$ cat config.mk
export PLATFORM = asap7
export DESIGN_NAME = shreg_seq
export DESIGN_NICKNAME = d
export VERILOG_FILES = /design/src/rtl/shreg_pkg.sv /design/src/rtl/shift_step.sv /design/src/rtl/shreg_seq.sv
export SDC_FILE = /design/constraint.sdc
export NUM_CORES = 1
export LEC_CHECK = 0
export ABC_AREA = 1
export BUFFER_PORTS_ARGS = -buffer_cell BUFx2_ASAP7_75t_R
export CORE_MARGIN = 1.2
export CORE_UTILIZATION = 45
export CORNER = WC
export CTS_CLUSTER_SIZE = 10
export DETAILED_ROUTE_END_ITERATION = 7
export PLACE_DENSITY = 0.68
export SYNTH_ARGS = -nofsm -noshare
export SYNTH_HDL_FRONTEND = slang
export SYNTH_HIERARCHICAL = 1
export SYNTH_MINIMUM_KEEP_SIZE = 0
export SYNTH_SLANG_ARGS = --single-unit
export TNS_END_PERCENT = 20
$ cat constraint.sdc
# times in ps, capacitances in fF
create_clock -name clk_i -period 630 [get_ports clk_i]
set_input_delay 94.5 -clock clk_i [delete_from_list [all_inputs] [get_ports clk_i]]
set_output_delay 94.5 -clock clk_i [all_outputs]
set_load 1 [all_outputs]
$ cat src/rtl/shreg_pkg.sv
// Shared definitions for the shift/rotate sequencer: op codes, FSM encoding
// and small width-independent helpers.
package shreg_pkg;

    localparam logic [2:0] OP_SLL = 3'b000;
    localparam logic [2:0] OP_SRL = 3'b001;
    localparam logic [2:0] OP_SRA = 3'b010;
    localparam logic [2:0] OP_ROL = 3'b011;
    localparam logic [2:0] OP_ROR = 3'b100;
    localparam logic [2:0] OP_SLS = 3'b101;
    localparam logic [2:0] OP_SRS = 3'b110;
    localparam logic [2:0] OP_RSV = 3'b111;

    typedef logic [1:0] state_t;

    localparam state_t ST_IDLE  = 2'd0;
    localparam state_t ST_SHIFT = 2'd1;
    localparam state_t ST_DONE  = 2'd2;

    // A request with nothing to do skips SHIFT and just pulses done.
    function automatic logic is_noop(input logic [2:0] op, input logic amt_zero);
        return amt_zero || (op == OP_RSV);
    endfunction

endpackage

$ cat src/rtl/shift_step.sv
// Combinational single-bit shift/rotate step; bit_out is the bit that leaves
// the register (MSB for left moves, bit 0 for right moves).
module shift_step
    import shreg_pkg::*;
#(
    parameter int WIDTH = 8
) (
    input  logic [WIDTH-1:0] q,
    input  logic [2:0]       op,
    input  logic             sin,
    output logic [WIDTH-1:0] q_next,
    output logic             bit_out
);

    always_comb begin
        q_next  = q;
        bit_out = 1'b0;
        case (op)
            OP_SLL: begin
                q_next  = {q[WIDTH-2:0], 1'b0};
                bit_out = q[WIDTH-1];
            end
            OP_SRL: begin
                q_next  = {1'b0, q[WIDTH-1:1]};
                bit_out = q[0];
            end
            OP_SRA: begin
                q_next  = {q[WIDTH-1], q[WIDTH-1:1]};
                bit_out = q[0];
            end
            OP_ROL: begin
                q_next  = {q[WIDTH-2:0], q[WIDTH-1]};
                bit_out = q[WIDTH-1];
            end
            OP_ROR: begin
                q_next  = {q[0], q[WIDTH-1:1]};
                bit_out = q[0];
            end
            OP_SLS: begin
                q_next  = {q[WIDTH-2:0], sin};
                bit_out = q[WIDTH-1];
            end
            OP_SRS: begin
                q_next  = {sin, q[WIDTH-1:1]};
                bit_out = q[0];
            end
            default: begin
                q_next  = q;
                bit_out = 1'b0;
            end
        endcase
    end

endmodule

$ cat src/rtl/shreg_seq.sv
// Loadable WIDTH-bit register with a multi-cycle shift/rotate sequencer that
// moves one bit per clock, with start/busy/done handshaking and serial I/O.
module shreg_seq
    import shreg_pkg::*;
#(
    parameter int WIDTH = 8,
    parameter int AMT_W = $clog2(WIDTH)
) (
    input  logic             clk_i,
    input  logic             clrn_i,
    input  logic             wen_i,
    input  logic [WIDTH-1:0] d_i,
    input  logic             start_i,
    input  logic [2:0]       op_i,
    input  logic [AMT_W-1:0] amt_i,
    input  logic             sin_i,
    output logic [WIDTH-1:0] q_o,
    output logic             sout_o,
    output logic             busy_o,
    output logic             done_o
);

    state_t           state_reg;
    logic [AMT_W-1:0] cnt_reg;
    logic [2:0]       op_reg;
    logic [WIDTH-1:0] q_reg;
    logic             sout_reg;

    logic [WIDTH-1:0] step_q;
    logic             step_bit;

    shift_step #(
        .WIDTH(WIDTH)
    ) u_step (
        .q      (q_reg),
        .op     (op_reg),
        .sin    (sin_i),
        .q_next (step_q),
        .bit_out(step_bit)
    );

    always_ff @(posedge clk_i or negedge clrn_i) begin
        if (!clrn_i) begin
            state_reg <= ST_IDLE;
            cnt_reg   <= '0;
            op_reg    <= OP_SLL;
            q_reg     <= '0;
            sout_reg  <= 1'b0;
        end else begin
            case (state_reg)
                ST_IDLE: begin
                    // A same-edge load lands in q_reg first, so the shifts
                    // starting next edge operate on the loaded value.
                    if (wen_i) begin
                        q_reg <= d_i;
                    end
                    if (start_i) begin
                        op_reg    <= op_i;
                        cnt_reg   <= amt_i;
                        state_reg <= is_noop(op_i, amt_i == '0) ? ST_DONE : ST_SHIFT;
                    end
                end
                ST_SHIFT: begin
                    q_reg    <= step_q;
                    sout_reg <= step_bit;
                    cnt_reg  <= cnt_reg - 1'b1;
                    if (cnt_reg == AMT_W'(1)) begin
                        state_reg <= ST_DONE;
                    end
                end
                ST_DONE: begin
                    state_reg <= ST_IDLE;
                end
                default: begin
                    state_reg <= ST_IDLE;
                end
            endcase
        end
    end

    assign q_o    = q_reg;
    assign sout_o = sout_reg;
    assign busy_o = (state_reg != ST_IDLE);
    assign done_o = (state_reg == ST_DONE);

endmodule

After elaboration in Yosys (flattened, before gate mapping)
Cells that the tools add are included.
{"block": "word_totals", "register_bits": 17, "inputBits": 19, "out_inout_bits": 11, "word_cells": 46}
{"block": "op_classes", "add_sub_neg": 1, "eq_ne": 16, "muxes": 10, "n_reduce_logical": 13}
{"op": "case mux 8 bit (7 select lines)", "n": 1}
{"op": "case mux 8 bit (2 select lines)", "n": 1}
{"op": "== test 3 bit, second input constant", "n": 4}
{"op": "two-way mux 8 bit", "n": 1}
{"op": "inequality test 2 bit, second input constant", "n": 4}
{"op": "inequality test 8 x 1 -> 1 bit, second input constant", "n": 1}
{"op": "inequality test 7 x 1 -> 1 bit, second input constant", "n": 1}
{"op": "== test 3 x 1 -> 1 bit, second input constant", "n": 2}
{"op": "== test 3 x 2 -> 1 bit, second input constant", "n": 2}
{"op": "logical NOT 3 bit", "n": 2}
{"op": "two-way mux 2 bit", "n": 3}
{"op": "case mux 3 bit (2 select lines)", "n": 1}
{"op": "AND reduction 2 bit", "n": 3}
{"op": "case mux 2 bit (2 select lines)", "n": 1}
{"op": "AND reduction 4 bit", "n": 1}
{"op": "nonzero test 2 bit", "n": 2}
{"op": "OR reduction 4 bit", "n": 1}
{"op": "two-way mux 3 bit", "n": 1}
{"op": "AND reduction 3 bit", "n": 1}
{"op": "OR reduction 3 bit", "n": 1}
{"op": "subtractor 3 x 1 -> 3 bit, second input constant", "n": 1}
{"op": "== test 2 x 1 -> 1 bit, second input constant", "n": 1}
{"op": "== test 2 bit, second input constant", "n": 1}
{"op": "logical NOT 2 bit", "n": 1}
{"op": "2 further kinds", "n": 2}

Depth between registers and ports, before layout
Gate-level depths: netlist of run 1.
{"block": "depth", "ltp_word": 5, "mapped_depth": 10, "ltp_nobuf": 9}

Cells and area by module
The synthesis of run 1 kept the hierarchy.
{"module": "shreg_seq", "n_inst": 1, "cells_each": 116, "area_per_inst_um2": 15.936, "seq_area_each_um2": 6.444}
{"module": "shift_step", "n_inst": 1, "cells_each": 58, "area_per_inst_um2": 6.576, "seq_area_each_um2": 0.000}

Worst setup path before layout of run 1
Ideal clock, no wire load.
{"block": "synth_timing", "path_kind": "flip-flop to flip-flop", "startpoint": "register op_reg[0]", "endpoint": "register q_reg[6], in the netlist q_o[6]", "setup_time_ps": 39.1, "t_arrival_ps": 328.2, "t_required_ps": 590.9, "slack_ps": 262.7, "path_stages_with_launch": 9, "path_buffers": 1, "synth_period_minus_slack_ps": 367.3, "path_cell_list": "DFFASRHQNx1 INVx1 BUFx12f NAND2x1 AOI21x1 OAI21x1 NAND3x1 OAI22x1 OAI21x1"}
{"block": "synth_between", "elab_chain_len": 3, "elab_cells_between_ends": 11, "classes_between": "eq/ne (7); mux (2); reduce/logical (2)"}
{"element": "start, declared", "line": "shreg_seq.sv:25", "source": "logic [2:0] op_reg;"}
{"element": "start signal, assigned", "line": "shreg_seq.sv:58", "source": "op_reg <= op_i;"}
{"element": "== test 3 bit, or another cell as far along", "line": "shift_step.sv:18", "source": "case (op)"}
{"element": "case mux 8 bit (7 select lines) (*)", "line": "shift_step.sv:18"}
{"element": "named net step_q[6]", "line": "shreg_seq.sv:29", "source": "logic [WIDTH-1:0] step_q;"}
{"element": "case mux 8 bit (2 select lines) (*)", "line": "shreg_seq.sv:50", "source": "case (state_reg)"}
{"element": "end signal, assigned", "line": "shreg_seq.sv:55", "source": "q_reg <= d_i;"}
{"element": "end signal, assigned", "line": "shreg_seq.sv:64", "source": "q_reg <= step_q;"}
{"element": "end, declared", "line": "shreg_seq.sv:26", "source": "logic [WIDTH-1:0] q_reg;"}
The timed path passes the listed nets; every way through them passes the cells marked *.
A chain may end at the register's enable or synchronous reset.

Final worst setup path of run 1
{"block": "layout_timing", "startpoint": "register state_reg[1]", "endpoint": "output port busy_o"}
{"block": "layout_between", "elab_chain_len": 1}
{"element": "start, declared", "line": "shreg_seq.sv:23", "source": "state_t state_reg;"}
{"element": "start signal, assigned", "line": "shreg_seq.sv:60", "source": "state_reg <= is_noop(op_i, amt_i == '0) ? ST_DONE : ST_SHIFT;"}
{"element": "nonzero test 2 bit", "line": "shreg_seq.sv:83", "source": "assign busy_o = (state_reg != ST_IDLE);"}
{"element": "end, declared", "line": "shreg_seq.sv:19", "source": "output logic busy_o,"}
Every way passes these cells.

==> impl_metrics.prom, run 1 <==
# TYPE chip_impl_metric gauge
chip_impl_info{name="run_status",value="finished clean"} 1
chip_impl_metric{name="cts_setup_buffers",unit=""} 0
chip_impl_metric{name="die-area",unit="um2"} 89.7
chip_impl_info{name="grt_setup_unrepaired",value="no"} 1
chip_impl_metric{name="chipHeight",unit="um"} 9.47
chip_impl_metric{name="first_iter_violations",unit=""} 27
chip_impl_metric{name="reg2regPathDepth",unit=""} 6
chip_impl_metric{name="initial_utilization",unit="%"} 47.5
chip_impl_metric{name="cpPeakStageDelay",unit="ps"} 157
chip_impl_metric{name="floorplan.core_area",unit="um2"} 47.4
chip_impl_metric{name="maxClockFrequency",unit="MHz"} 2240
chip_impl_metric{name="detailed_place_hpwl",unit="um"} 304
chip_impl_info{name="path_delay_family",value="flip-flops"} 1
chip_impl_metric{name="number_of_antenna_cells_inserted",unit=""} 0
chip_impl_metric{name="gp_routability_congestion",unit=""} 0.520
chip_impl_metric{name="grt.total_usage",unit="%"} 5.88
chip_impl_metric{name="drive_gt1_share",unit="%"} 24.1
chip_impl_metric{name="holdWs",unit="ps"} 31.7
chip_impl_metric{name="finalCoreUtilization",unit="%"} 55.2
chip_impl_info{name="worstReg2RegStart",value="op_reg[0]"} 1
chip_impl_metric{name="num-nets-final",unit=""} 236
chip_impl_metric{name="place.port_buffers",unit=""} 29
chip_impl_metric{name="cts_htree_levels",unit=""} 1
chip_impl_metric{name="clock-skew-final",unit="ps"} 5.36
chip_impl_metric{name="cts-buffers-inserted",unit=""} 3
chip_impl_metric{name="area.growth.synth_to_final",unit="%"} 16.1
chip_impl_info{name="cp-end-kind",value="primary output"} 1
chip_impl_metric{name="cap_viol_max_count",unit=""} 0
chip_impl_info{name="crit_path_start_kind",value="flop"} 1
chip_impl_metric{name="vias_in_the_first_global_route",unit=""} 1488
chip_impl_metric{name="largest_reg_flops",unit=""} 8
chip_impl_metric{name="drc",unit=""} 0
chip_impl_metric{name="m3_length",unit="um"} 189
chip_impl_metric{name="netlist-cell-type-count",unit=""} 28
chip_impl_metric{name="grt_pass1_wl",unit="um"} 675
chip_impl_metric{name="routed_wire_length_per_instance",unit="um"} 1.47
chip_impl_metric{name="netlist_area",unit="um2"} 22.5
chip_impl_info{name="dominant_cell_type_by_area_after_synthesis",value="DFFASRHQNx1_ASAP7_75t_R"} 1
chip_impl_metric{name="cts_resized",unit=""} 0
chip_impl_metric{name="cts.sink_count",unit=""} 17
chip_impl_metric{name="drt_wl_total",unit="um"} 390
chip_impl_metric{name="slew_viol_final",unit=""} 0
chip_impl_metric{name="timing.final.hold_violations",unit=""} 0
chip_impl_metric{name="post-route-min-period",unit="ps"} 445
chip_impl_metric{name="num_io_pins",unit=""} 30
chip_impl_metric{name="vias_per_cell",unit=""} 5.84
chip_impl_info{name="synthTopCellsByArea",value="DFFASRHQNx1_ASAP7_75t_R, OAI21x1_ASAP7_75t_R, NAND2x1_ASAP7_75t_R, NAND3x1_ASAP7_75t_R, NOR2x1_ASAP7_75t_R"} 1
chip_impl_metric{name="vdd_drop_max",unit="V"} 0.00163
chip_impl_metric{name="syn_inst",unit=""} 174
chip_impl_metric{name="chipWidth",unit="um"} 9.47
chip_impl_metric{name="grt_start_max_net_pins",unit=""} 18
chip_impl_metric{name="yosys_register_bits",unit=""} 17
chip_impl_metric{name="clk_path_buf_depth",unit=""} 2
chip_impl_metric{name="num_vias",unit=""} 1553
chip_impl_metric{name="grt_overflow",unit=""} 0
chip_impl_metric{name="synth-seq-area-share",unit="%"} 28.6
chip_impl_metric{name="m2Wirelength",unit="um"} 160
chip_impl_metric{name="count_of_non_filler_cells_in_the_finished_layout",unit=""} 266
chip_impl_metric{name="stdcell_area",unit="um2"} 26.1
chip_impl_info{name="cts-root-buf",value="BUFx2_ASAP7_75t_R"} 1
chip_impl_metric{name="drtAntennaViolNets",unit=""} 0
chip_impl_metric{name="final_min_period_over_clock_period",unit="%"} 70.7
chip_impl_info{name="kind_of_critical_path",value="flop to primary output"} 1
chip_impl_metric{name="ys.warnings.count",unit=""} 33
chip_impl_info{name="tritoncts",value="done"} 1
chip_impl_info{name="worstReg2RegEnd",value="q_o[6]"} 1
chip_impl_metric{name="synth_largest_type_area_fraction",unit="%"} 28.6
chip_impl_metric{name="drt-pass1-iter-count",unit=""} 5
chip_impl_metric{name="r2r_slack",unit="ps"} 200
chip_impl_info{name="critical_path.cell_chain",value="AND2x2, INVx1, BUFx2"} 1
chip_impl_metric{name="place.detailed.instances",unit=""} 262
chip_impl_metric{name="cts.reportedPaths.clkPinSlew",unit="ps"} 49
chip_impl_info{name="route.top_layer_used",value="M5"} 1
chip_impl_metric{name="totalNegativeSetupSlack",unit="ps"} 0
chip_impl_metric{name="leakage",unit="nW"} 218
chip_impl_info{name="timing.critical_path.slowest_stage_cell",value="DFFASRHQNx1_ASAP7_75t_R"} 1
chip_impl_metric{name="worst_ep_required_time",unit="ps"} 536
chip_impl_metric{name="setup_violations",unit=""} 0
chip_impl_metric{name="count_of_filler_cells_inserted_in_the_layout",unit=""} 290
chip_impl_info{name="min_path_type",value="input pin to async pin"} 1
chip_impl_metric{name="wl_m4",unit="um"} 30
chip_impl_metric{name="pwr_density_cell",unit="nW/um2"} 9120
chip_impl_metric{name="cp_data_arrival_time",unit="ps"} 351
chip_impl_metric{name="worst_skew_pair.late_latency",unit="ps"} 67
chip_impl_metric{name="timing.slew.headroom",unit="%"} 49.0
chip_impl_metric{name="num_rows",unit=""} 25
chip_impl_metric{name="ctsHoldBuffers",unit=""} 0
chip_impl_metric{name="post_dp_cell_area",unit="um2"} 25.7
chip_impl_metric{name="critical_path_peak_fanout",unit=""} 8
chip_impl_metric{name="syn_avg_cell_area",unit="um2"} 0.129
chip_impl_metric{name="worst_slew_pin_tran",unit="ps"} 163
chip_impl_metric{name="critical_path.n_buffers_inverters",unit=""} 2
-- cells in the mapped netlist --
cell                     number
AO21x1_ASAP7_75t_R            7
NAND2x1_ASAP7_75t_R          26
BUFx6f_ASAP7_75t_R            2
BUFx12f_ASAP7_75t_R           2
BUFx3_ASAP7_75t_R             2
TIEHIx1_ASAP7_75t_R           1
AND3x1_ASAP7_75t_R            4
INVx1_ASAP7_75t_R            19
INVx2_ASAP7_75t_R             2
INVx5_ASAP7_75t_R             1
OA22x2_ASAP7_75t_R            1
BUFx2_ASAP7_75t_R             1
OAI21x1_ASAP7_75t_R          29
NOR2x1_ASAP7_75t_R           19
AOI21x1_ASAP7_75t_R          13
XNOR2x2_ASAP7_75t_R           1
AND2x4_ASAP7_75t_R            1
AND2x2_ASAP7_75t_R            3
NAND2x2_ASAP7_75t_R           2
DFFASRHQNx1_ASAP7_75t_R      17
OA21x2_ASAP7_75t_R            2
XOR2x2_ASAP7_75t_R            1
INVx3_ASAP7_75t_R             1
OAI22x1_ASAP7_75t_R           1
NAND3x1_ASAP7_75t_R          11
NOR2x2_ASAP7_75t_R            3
AOI211x1_ASAP7_75t_R          1
INVx8_ASAP7_75t_R             1
-- placed cells by master, fill, tap and decap left out --
cell	count
AOI21x1_ASAP7_75t_R	13
AOI211x1_ASAP7_75t_R	1
BUFx2_ASAP7_75t_R	32
NAND2x1_ASAP7_75t_R	26
OAI22x1_ASAP7_75t_R	1
NOR2x1_ASAP7_75t_R	19
NAND2x2_ASAP7_75t_R	2
NOR2x2_ASAP7_75t_R	3
OA22x2_ASAP7_75t_R	1
TIEHIx1_ASAP7_75t_R	17
AND3x1_ASAP7_75t_R	4
AND2x4_ASAP7_75t_R	1
OAI21x1_ASAP7_75t_R	29
AO21x1_ASAP7_75t_R	7
INVx5_ASAP7_75t_R	1
DFFASRHQNx1_ASAP7_75t_R	17
OA21x2_ASAP7_75t_R	2
XNOR2x2_ASAP7_75t_R	1
AND2x2_ASAP7_75t_R	3
INVx2_ASAP7_75t_R	2
BUFx10_ASAP7_75t_R	1
INVx8_ASAP7_75t_R	1
INVx1_ASAP7_75t_R	19
INVx3_ASAP7_75t_R	1
NAND3x1_ASAP7_75t_R	11
XOR2x2_ASAP7_75t_R	1
-- per-stage QoR --
stage | power, mW | setup WS, ps
2_1_floorplan | 0.209 | 263
3_3_place_gp | 0.222 | 206
3_5_place_dp | 0.223 | 202
4_1_cts | 0.240 | 180
5_1_grt | 0.252 | 162
6_report | 0.238 | 185
-- worst register-to-register path, delay by kind of cell (launching register included) --
family,cells,stage delay [ps]
compound gates,3,79
buf+inv,1,78
flops,1,94
simple gates,2,148
-- area by class of cell --
| type | instances | area, um2 | area share, % |
|---|---|---|---|
| Inverter | 24 | 1.27 | 4.85 |
| Tap cell | 50 | 1.46 | 5.58 |
| Clock buffer | 4 | 0.423 | 1.62 |
| Timing Repair Buffer | 29 | 2.11 | 8.09 |
| Sequential cell | 17 | 6.44 | 24.7 |
| Multi-Input combinational cell | 125 | 13.7 | 52.4 |
| Tie cell | 17 | 0.744 | 2.84 |
-- power by group --
group	switching (mW)	internal, mW	total (mW)
clock	0.00829	0.00903	0.0173
sequential	0.0101	0.0444	0.0545
combinational	0.104	0.0626	0.167
-- routing by layer --
layer	global-route usage, %	vias up
M1	-	628
M2	13.1	851
M3	11.9	63
M4	2.07	11
M5	1.43	0
M6	0	0
M7	0	-
-- kinds of logic after synthesis --
group                     count (synthesis)  synth area share, %
and+or+nand+nor                          69                 31.9
AOI/OAI and AO/OA                        54                 27.5
buffers and inverters                    31                 10.4
DFF                                      17                 28.6
xor gates and xnor gates                  2                 1.42
other                                     1                0.194
-- how the worst max path moves through the flow --
stage | start | to | slack [ps] | cells past startpoint
finish | state_reg[1] | busy_o | 185 | 3
detailed placement | state_reg[1] | state_reg[0] | 202 | 5
global placement | op_reg[0] | q_o[6] | 206 | 6
global route | state_reg[1] | busy_o | 162 | 3
floorplan | op_reg[0] | q_o[6] | 263 | 8
CTS | state_reg[1] | busy_o | 180 | 3
Power figures use the tool's default switching activity.
==> inputs of run 2 (changes only) <==
- clock period: 630 -> 433 ps (I/O delays scaled with it)
==> run 2 against run 1 <==
Largest power group unchanged. Clock skew is 2.1 ps higher. Non-clock buffer count is 6 higher. Critical path type unchanged. Sequential cell count stayed put. Register-to-register slack worse by 160 ps. Clock power is 49% higher.
==> impl_metrics.prom, run 2 (synthesized netlist as in run 1, its figures left out) <==
# TYPE chip_impl_metric gauge
chip_impl_metric{name="internal-power",unit="uW"} 171
chip_impl_metric{name="area.growth.synth_to_final",unit="%"} 18.2
chip_impl_info{name="worstReg2RegEnd",value="q_o[6]"} 1
chip_impl_metric{name="timing.slew.headroom",unit="%"} 58.9
chip_impl_metric{name="maxClockFrequency",unit="MHz"} 2480
chip_impl_info{name="sink_of_the_worst_hold_path",value="q_o[5]"} 1
chip_impl_info{name="min_path_type",value="input pin to flop"} 1
chip_impl_info{name="grt_setup_unrepaired",value="no"} 1
chip_impl_info{name="crit_path_start_kind",value="flop"} 1
chip_impl_info{name="launch_instance_of_the_worst_min_delay_path",value="d_i[5]"} 1
chip_impl_metric{name="hold_depth",unit=""} 3
chip_impl_metric{name="first_iter_violations",unit=""} 8
chip_impl_metric{name="leakage",unit="nW"} 227
chip_impl_metric{name="drtAntennaViolNets",unit=""} 0
chip_impl_metric{name="drc",unit=""} 0
chip_impl_metric{name="drt_wl_total",unit="um"} 384
chip_impl_metric{name="r2r_slack",unit="ps"} 40
chip_impl_metric{name="worst_skew_pair.late_latency",unit="ps"} 69
chip_impl_metric{name="initial_utilization",unit="%"} 47.5
chip_impl_metric{name="num_vias",unit=""} 1537
chip_impl_metric{name="cts_htree_levels",unit=""} 1
chip_impl_metric{name="cts-buffers-inserted",unit=""} 3
chip_impl_metric{name="detailed_place_hpwl",unit="um"} 315
chip_impl_metric{name="reg2regPathDepth",unit=""} 7
chip_impl_metric{name="number_of_antenna_cells_inserted",unit=""} 0
chip_impl_metric{name="post-route-min-period",unit="ps"} 404
chip_impl_info{name="cts-root-buf",value="BUFx2_ASAP7_75t_R"} 1
chip_impl_metric{name="place_worst_setup_slack",unit="ps"} 17.1
chip_impl_metric{name="chipWidth",unit="um"} 9.47
chip_impl_info{name="kind_of_critical_path",value="flop to primary output"} 1
chip_impl_metric{name="cts.sink_count",unit=""} 17
chip_impl_metric{name="drive_gt1_share",unit="%"} 26.6
chip_impl_metric{name="grt_pass1_wl",unit="um"} 653
chip_impl_info{name="final_common_cell",value="BUFx2_ASAP7_75t_R"} 1
chip_impl_info{name="cp-end-kind",value="primary output"} 1
chip_impl_metric{name="critical_path_peak_fanout",unit=""} 7
chip_impl_metric{name="setup_violations",unit=""} 0
chip_impl_metric{name="largest_reg_flops",unit=""} 8
chip_impl_metric{name="vdd_drop_max",unit="V"} 0.00266
chip_impl_metric{name="clock_power_share",unit="%"} 7.4
chip_impl_metric{name="clock-skew-final",unit="ps"} 7.42
chip_impl_metric{name="holdWs",unit="ps"} 18.3
chip_impl_metric{name="m3_length",unit="um"} 185
chip_impl_metric{name="routed_wire_length_per_instance",unit="um"} 1.41
chip_impl_metric{name="totalNegativeSetupSlack",unit="ps"} 0
chip_impl_metric{name="die-area",unit="um2"} 89.7
chip_impl_metric{name="place.port_buffers",unit=""} 29
chip_impl_metric{name="worst_slew_pin_tran",unit="ps"} 131
chip_impl_metric{name="design_power_total",unit="uW"} 349
chip_impl_metric{name="p_switching",unit="uW"} 177
chip_impl_metric{name="timing.final.hold_violations",unit=""} 0
chip_impl_metric{name="drt-pass1-iter-count",unit=""} 4
chip_impl_metric{name="grt_overflow",unit=""} 0
chip_impl_metric{name="cts_setup_buffers",unit=""} 0
chip_impl_info{name="worstReg2RegStart",value="op_reg[1]"} 1
chip_impl_metric{name="cp_data_arrival_time",unit="ps"} 339
chip_impl_metric{name="num_rows",unit=""} 25
chip_impl_metric{name="m2Wirelength",unit="um"} 163
chip_impl_info{name="run_status",value="finished clean"} 1
chip_impl_metric{name="grt_start_max_net_pins",unit=""} 18
chip_impl_metric{name="gp_routability_congestion",unit=""} 0.515
chip_impl_metric{name="final_min_period_over_clock_period",unit="%"} 93.2
chip_impl_metric{name="grt.total_usage",unit="%"} 5.62
chip_impl_metric{name="pwr_density_cell",unit="nW/um2"} 13100
chip_impl_metric{name="num_io_pins",unit=""} 30
chip_impl_metric{name="num-nets-final",unit=""} 242
chip_impl_metric{name="cap_viol_max_count",unit=""} 0
chip_impl_info{name="final_cell_mix",value="BUFx2_ASAP7_75t_R, OAI21x1_ASAP7_75t_R, NAND2x1_ASAP7_75t_R, NOR2x1_ASAP7_75t_R, INVx1_ASAP7_75t_R"} 1
chip_impl_metric{name="clk_path_buf_depth",unit=""} 2
chip_impl_info{name="tritoncts",value="done"} 1
chip_impl_metric{name="vias_in_the_first_global_route",unit=""} 1495
chip_impl_metric{name="vias_per_cell",unit=""} 5.65
chip_impl_metric{name="power.switching_fraction",unit="%"} 50.9
chip_impl_metric{name="p_comb_share",unit="%"} 70.6
chip_impl_metric{name="power.sequential.fraction",unit="%"} 22.0
chip_impl_metric{name="worst_ep_required_time",unit="ps"} 368
chip_impl_metric{name="cts.reportedPaths.clkPinSlew",unit="ps"} 55
chip_impl_metric{name="wl_m4",unit="um"} 27
chip_impl_metric{name="worst_slack",unit="ps"} 29.4
chip_impl_metric{name="slew_viol_final",unit=""} 0
chip_impl_metric{name="chipHeight",unit="um"} 9.47
chip_impl_metric{name="floorplan.core_area",unit="um2"} 47.4
## run 2: power groups by stage
| stage | combinational [mW] | clock (mW) | sequential [mW] |
|---|---|---|---|
| 3_5_place_dp | 0.249 | 0 | 0.0778 |
| 6_report | 0.246 | 0.0258 | 0.0766 |
| 4_1_cts | 0.250 | 0.0261 | 0.0766 |
| 2_1_floorplan | 0.230 | 0 | 0.0732 |
| 5_1_grt | 0.262 | 0.0272 | 0.0779 |
| 3_3_place_gp | 0.249 | 0 | 0.0777 |
## run 2: area by class of cell
class | instances | area (um2)
clock buffers | 4 | 0.423
fillers | 286 | 20.8
inverters | 24 | 1.28
multi-input cells | 125 | 13.7
flip-flops and latches | 17 | 6.44
well taps | 50 | 1.46
tie cells | 17 | 0.744
repair buffers | 35 | 2.57
## run 2: worst max-delay path by stage
stage	slack, ps	start	cells past startpoint	to
after global placement	20	op_reg[0]	7	q_o[6]
final	29	state_reg[0]	4	busy_o
after floorplan	66	op_reg[0]	8	q_o[6]
after detailed placement	17	op_reg[0]	9	q_o[7]
after global routing	16	state_reg[0]	4	busy_o
after CTS	13	op_reg[0]	9	q_o[7]
## run 2: layer usage
metal / share of wire [%] / global-route usage (%) / vias to the layer above
M7: 0 / 0 / -
M2: 42 / 12.4 / 837
M1: - / - / 640
M6: 0 / 0 / 0
M4: 7.0 / 2.07 / 10
M3: 48 / 11.3 / 50
M5: 2.1 / 1.43 / 0
## run 2: repair_timing
action	CTS	global route
setup endpoints to repair	0	4
hold buffers	1	0
resized for setup	0	1
hold endpoints to repair	2	0
## run 2: metrics by stage
step / cells / area (um2) / utilization, %
floorplan: 190 / 23.2 / -
global placement: 267 / 26.1 / 55.1
detailed placement: 267 / 26.1 / 55.1
CTS: 272 / 26.6 / 56.1
global route: 272 / 26.6 / 56.2
finish: 272 / 26.6 / 56.2
## run 2: critical path, cell delays in order (launching register included)
cell,delay (ps)
DFFASRHQNx1_ASAP7_75t_R,116
BUFx2_ASAP7_75t_R,54
AND2x2_ASAP7_75t_R,51
INVx1_ASAP7_75t_R,19
BUFx2_ASAP7_75t_R,29
==> inputs of run 3 (changes only) <==
- ABC_AREA: 1 -> default
- BUFFER_PORTS_ARGS: -buffer_cell BUFx2_ASAP7_75t_R -> default
- DONT_BUFFER_PORTS: default -> 1
- PLACE_DENSITY: 0.68 -> default
==> run 3 against run 2 <==
Via count grew 10%. Synthesized cell count shrank 0.57%. Non-clock buffer count shrank 22. Routed wire length grew 22%. Sequential share of layout area grew 3.2 points. Register-to-register slack lost 19 ps. Area after synthesis shrank 6.0%. Hold slack lost 15 ps. Total power grew 4.6%. Cell count shrank 11%. Core utilization shrank 2.9 points. Largest power group unchanged. Highest routed layer unchanged.
==> impl_metrics.prom, run 3 <==
# TYPE chip_impl_metric gauge
chip_impl_metric{name="clk_path_buf_depth",unit=""} 2
chip_impl_metric{name="drive_gt1_share",unit="%"} 32.1
chip_impl_info{name="tritoncts",value="done"} 1
chip_impl_info{name="min_path_type",value="input pin to flop"} 1
chip_impl_metric{name="netlist_area",unit="um2"} 21.2
chip_impl_metric{name="critical_path_peak_fanout",unit=""} 19
chip_impl_metric{name="yosys.area_share.simple",unit="%"} 16.6
chip_impl_metric{name="synth-seq-area-share",unit="%"} 30.4
chip_impl_metric{name="grt_overflow",unit=""} 0
chip_impl_metric{name="count_of_filler_cells_inserted_in_the_layout",unit=""} 257
chip_impl_metric{name="totalNegativeSetupSlack",unit="ps"} 0
chip_impl_metric{name="synth-compound-area-share",unit="%"} 40.4
chip_impl_metric{name="slew_viol_final",unit=""} 0
chip_impl_info{name="cp-end-kind",value="flop"} 1
chip_impl_metric{name="cts.sink_count",unit=""} 17
chip_impl_metric{name="vdd_drop_max",unit="V"} 0.00253
chip_impl_metric{name="maxClockFrequency",unit="MHz"} 2430
chip_impl_metric{name="number_of_antenna_cells_inserted",unit=""} 0
chip_impl_metric{name="synth_largest_type_area_fraction",unit="%"} 30.4
chip_impl_metric{name="initial_utilization",unit="%"} 48.0
chip_impl_metric{name="chipHeight",unit="um"} 9.26
chip_impl_metric{name="drt_wl_total",unit="um"} 469
chip_impl_info{name="synthTopCellsByArea",value="DFFASRHQNx1_ASAP7_75t_R, AO21x1_ASAP7_75t_R, OA211x2_ASAP7_75t_R, OAI22x1_ASAP7_75t_R, AOI22x1_ASAP7_75t_R"} 1
chip_impl_metric{name="timing.slew.headroom",unit="%"} 44.6
chip_impl_metric{name="worst_skew_pair.late_latency",unit="ps"} 68
chip_impl_metric{name="syn_avg_cell_area",unit="um2"} 0.122
chip_impl_info{name="crit_path_start_kind",value="flop"} 1
chip_impl_metric{name="drtAntennaViolNets",unit=""} 0
chip_impl_info{name="largest_family_of_logic_cells_by_synthesized_area",value="compound AO/OA/AOI/OAI gates"} 1
chip_impl_metric{name="yosys_register_bits",unit=""} 17
chip_impl_metric{name="grt_pass1_wl",unit="um"} 757
chip_impl_metric{name="drc",unit=""} 0
chip_impl_metric{name="setup_violations",unit=""} 0
chip_impl_metric{name="pwr_density_cell",unit="nW/um2"} 15500
chip_impl_info{name="run_status",value="finished clean"} 1
chip_impl_info{name="dominant_cell_type_by_area_after_synthesis",value="DFFASRHQNx1_ASAP7_75t_R"} 1
chip_impl_metric{name="cts.reportedPaths.clkPinSlew",unit="ps"} 52
chip_impl_metric{name="first_iter_violations",unit=""} 34
chip_impl_metric{name="chipWidth",unit="um"} 9.26
chip_impl_metric{name="ys.warnings.count",unit=""} 33
chip_impl_metric{name="cap_viol_max_count",unit=""} 0
chip_impl_metric{name="floorplan.core_area",unit="um2"} 44.1
chip_impl_metric{name="die-area",unit="um2"} 85.7
chip_impl_metric{name="largest_reg_flops",unit=""} 8
chip_impl_metric{name="vias_in_the_first_global_route",unit=""} 1534
chip_impl_metric{name="routed_wire_length_per_instance",unit="um"} 1.95
chip_impl_info{name="kind_of_critical_path",value="flop to flop"} 1
chip_impl_metric{name="worst_ep_required_time",unit="ps"} 492
chip_impl_metric{name="final_min_period_over_clock_period",unit="%"} 95.1
chip_impl_metric{name="detailed_place_hpwl",unit="um"} 346
chip_impl_metric{name="holdWs",unit="ps"} 2.85
chip_impl_metric{name="num_rows",unit=""} 24
chip_impl_metric{name="place_worst_setup_slack",unit="ps"} 10.8
chip_impl_metric{name="cp_data_arrival_time",unit="ps"} 471
chip_impl_metric{name="area.growth.synth_to_final",unit="%"} 10.9
chip_impl_metric{name="num-nets-final",unit=""} 213
chip_impl_metric{name="num_vias",unit=""} 1695
chip_impl_metric{name="place.port_buffers",unit=""} 0
chip_impl_info{name="final_cell_mix",value="AO21x1_ASAP7_75t_R, INVx1_ASAP7_75t_R, DFFASRHQNx1_ASAP7_75t_R, TIEHIx1_ASAP7_75t_R, OA211x2_ASAP7_75t_R"} 1
chip_impl_metric{name="r2r_slack",unit="ps"} 21
chip_impl_metric{name="cts-buffers-inserted",unit=""} 3
chip_impl_info{name="grt_setup_unrepaired",value="no"} 1
chip_impl_metric{name="drt-pass1-iter-count",unit=""} 4
chip_impl_info{name="final_common_cell",value="AO21x1_ASAP7_75t_R"} 1
chip_impl_info{name="yosysMostFrequentCell",value="AO21x1_ASAP7_75t_R"} 1
chip_impl_metric{name="netlist-cell-type-count",unit=""} 29
chip_impl_metric{name="syn_inst",unit=""} 173
chip_impl_metric{name="grt.total_usage",unit="%"} 6.64
chip_impl_metric{name="num_io_pins",unit=""} 30
chip_impl_metric{name="post-route-min-period",unit="ps"} 412
chip_impl_metric{name="vias_per_cell",unit=""} 7.03
chip_impl_info{name="post_synth_most_frequent_cells",value="AO21x1_ASAP7_75t_R, INVx1_ASAP7_75t_R, DFFASRHQNx1_ASAP7_75t_R, OA211x2_ASAP7_75t_R"} 1
chip_impl_metric{name="timing.final.hold_violations",unit=""} 0
chip_impl_metric{name="clock-skew-final",unit="ps"} 7.97
chip_impl_info{name="synth_flop_cell",value="DFFASRHQNx1_ASAP7_75t_R"} 1
chip_impl_metric{name="worst_slack",unit="ps"} 21.0
chip_impl_metric{name="post_synthesis_adder_cell_area_fraction",unit="%"} 0
chip_impl_metric{name="leakage",unit="nW"} 209
chip_impl_metric{name="synth-xor-area-share",unit="%"} 0.758
chip_impl_metric{name="cts_htree_levels",unit=""} 1
chip_impl_metric{name="worst_slew_pin_tran",unit="ps"} 177
chip_impl_metric{name="grt_start_max_net_pins",unit=""} 20
chip_impl_metric{name="async_reset_ff_share",unit="%"} 100
chip_impl_metric{name="gp_routability_congestion",unit=""} 0.545
chip_impl_info{name="cts-root-buf",value="BUFx2_ASAP7_75t_R"} 1
run 3: cell types whose count changed in the layout (fill, tap and decap cells not counted), sizes merged, moves of 8 or more:
cell,change
OAI21,-27
OA211,+15
OAI22,+8
AOI21,-12
AOI22,+8
AO21,+19
OR3,+9
NAND3,-11
NAND2,-25
NOR2,-19
BUF,-22
run 3: critical path, cell delays in order (launching register included):
cell,delay [ps]
DFFASRHQNx1_ASAP7_75t_R,97
INVx2_ASAP7_75t_R,25
BUFx6f_ASAP7_75t_R,40
OR2x2_ASAP7_75t_R,40
OA211x2_ASAP7_75t_R,53
OR3x1_ASAP7_75t_R,46
OA211x2_ASAP7_75t_R,58
OAI22x1_ASAP7_75t_R,22
AOI22x1_ASAP7_75t_R,22
run 3: worst paths after layout:
path | startpoint | to | depth (start not counted)
setup / recovery | op_reg[2] | q_o[0] | 8
hold / removal | d_i[0] | q_o[0] | 2
setup reg to reg | op_reg[2] | q_o[0] | 8
hold reg to reg | q_o[2] | q_o[2] | 1
max in group asynchronous | clrn_i | q_o[4] | 2
min in group asynchronous | clrn_i | cnt_reg[0] | 2
run 3: stage by stage:
step           power [mW]  instances  utilization, %  instance area [um2]
2_1_floorplan       0.322        189               -                 21.9
6_report            0.365        241            53.2                 23.5
4_1_cts             0.364        239            52.8                 23.3
5_1_grt             0.382        241            53.2                 23.5
3_3_place_gp        0.335        232            51.4                 22.7
3_5_place_dp        0.337        232            51.4                 22.7
run 3: cell families after synthesis:
kind of cell / count (synthesis)
AO/OA/AOI/OAI: 76
AND/OR/NAND/NOR: 39
buffers and inverters: 39
flip-flops: 17
XOR/XNOR: 1
other: 1
run 3: where the power goes:
group	switching (mW)	internal, mW
clock network	0.0121	0.0131
registers	0.0157	0.0651
logic	0.128	0.131
total	0.156	0.209
run 3: area by class of cell:
| type | count | area (um2) | area share (%) |
|---|---|---|---|
| Inverter | 26 | 1.21 | 5.16 |
| Sequential cell | 17 | 6.44 | 27.5 |
| Tap cell | 48 | 1.40 | 5.96 |
| Timing Repair Buffer | 13 | 1.04 | 4.41 |
| Clock buffer | 4 | 0.423 | 1.80 |
| Multi-Input combinational cell | 116 | 12.2 | 52.0 |
| Tie cell | 17 | 0.744 | 3.17 |
run 3: timing repair:
item,4_1_cts,5_1_grt
setup endpoints to repair,1,6
hold buffers,2,2
resized for setup,0,2
endpoints found under the hold margin,18,2
setup buffers,1,0
pin swaps,0,0
run 3: metal layers:
layer	global-route usage [%]	wire length [um]
M2	15.6	184
M3	11.8	202
M4	2.95	58
M5	2.14	23
M6	0	0
M7	0	0
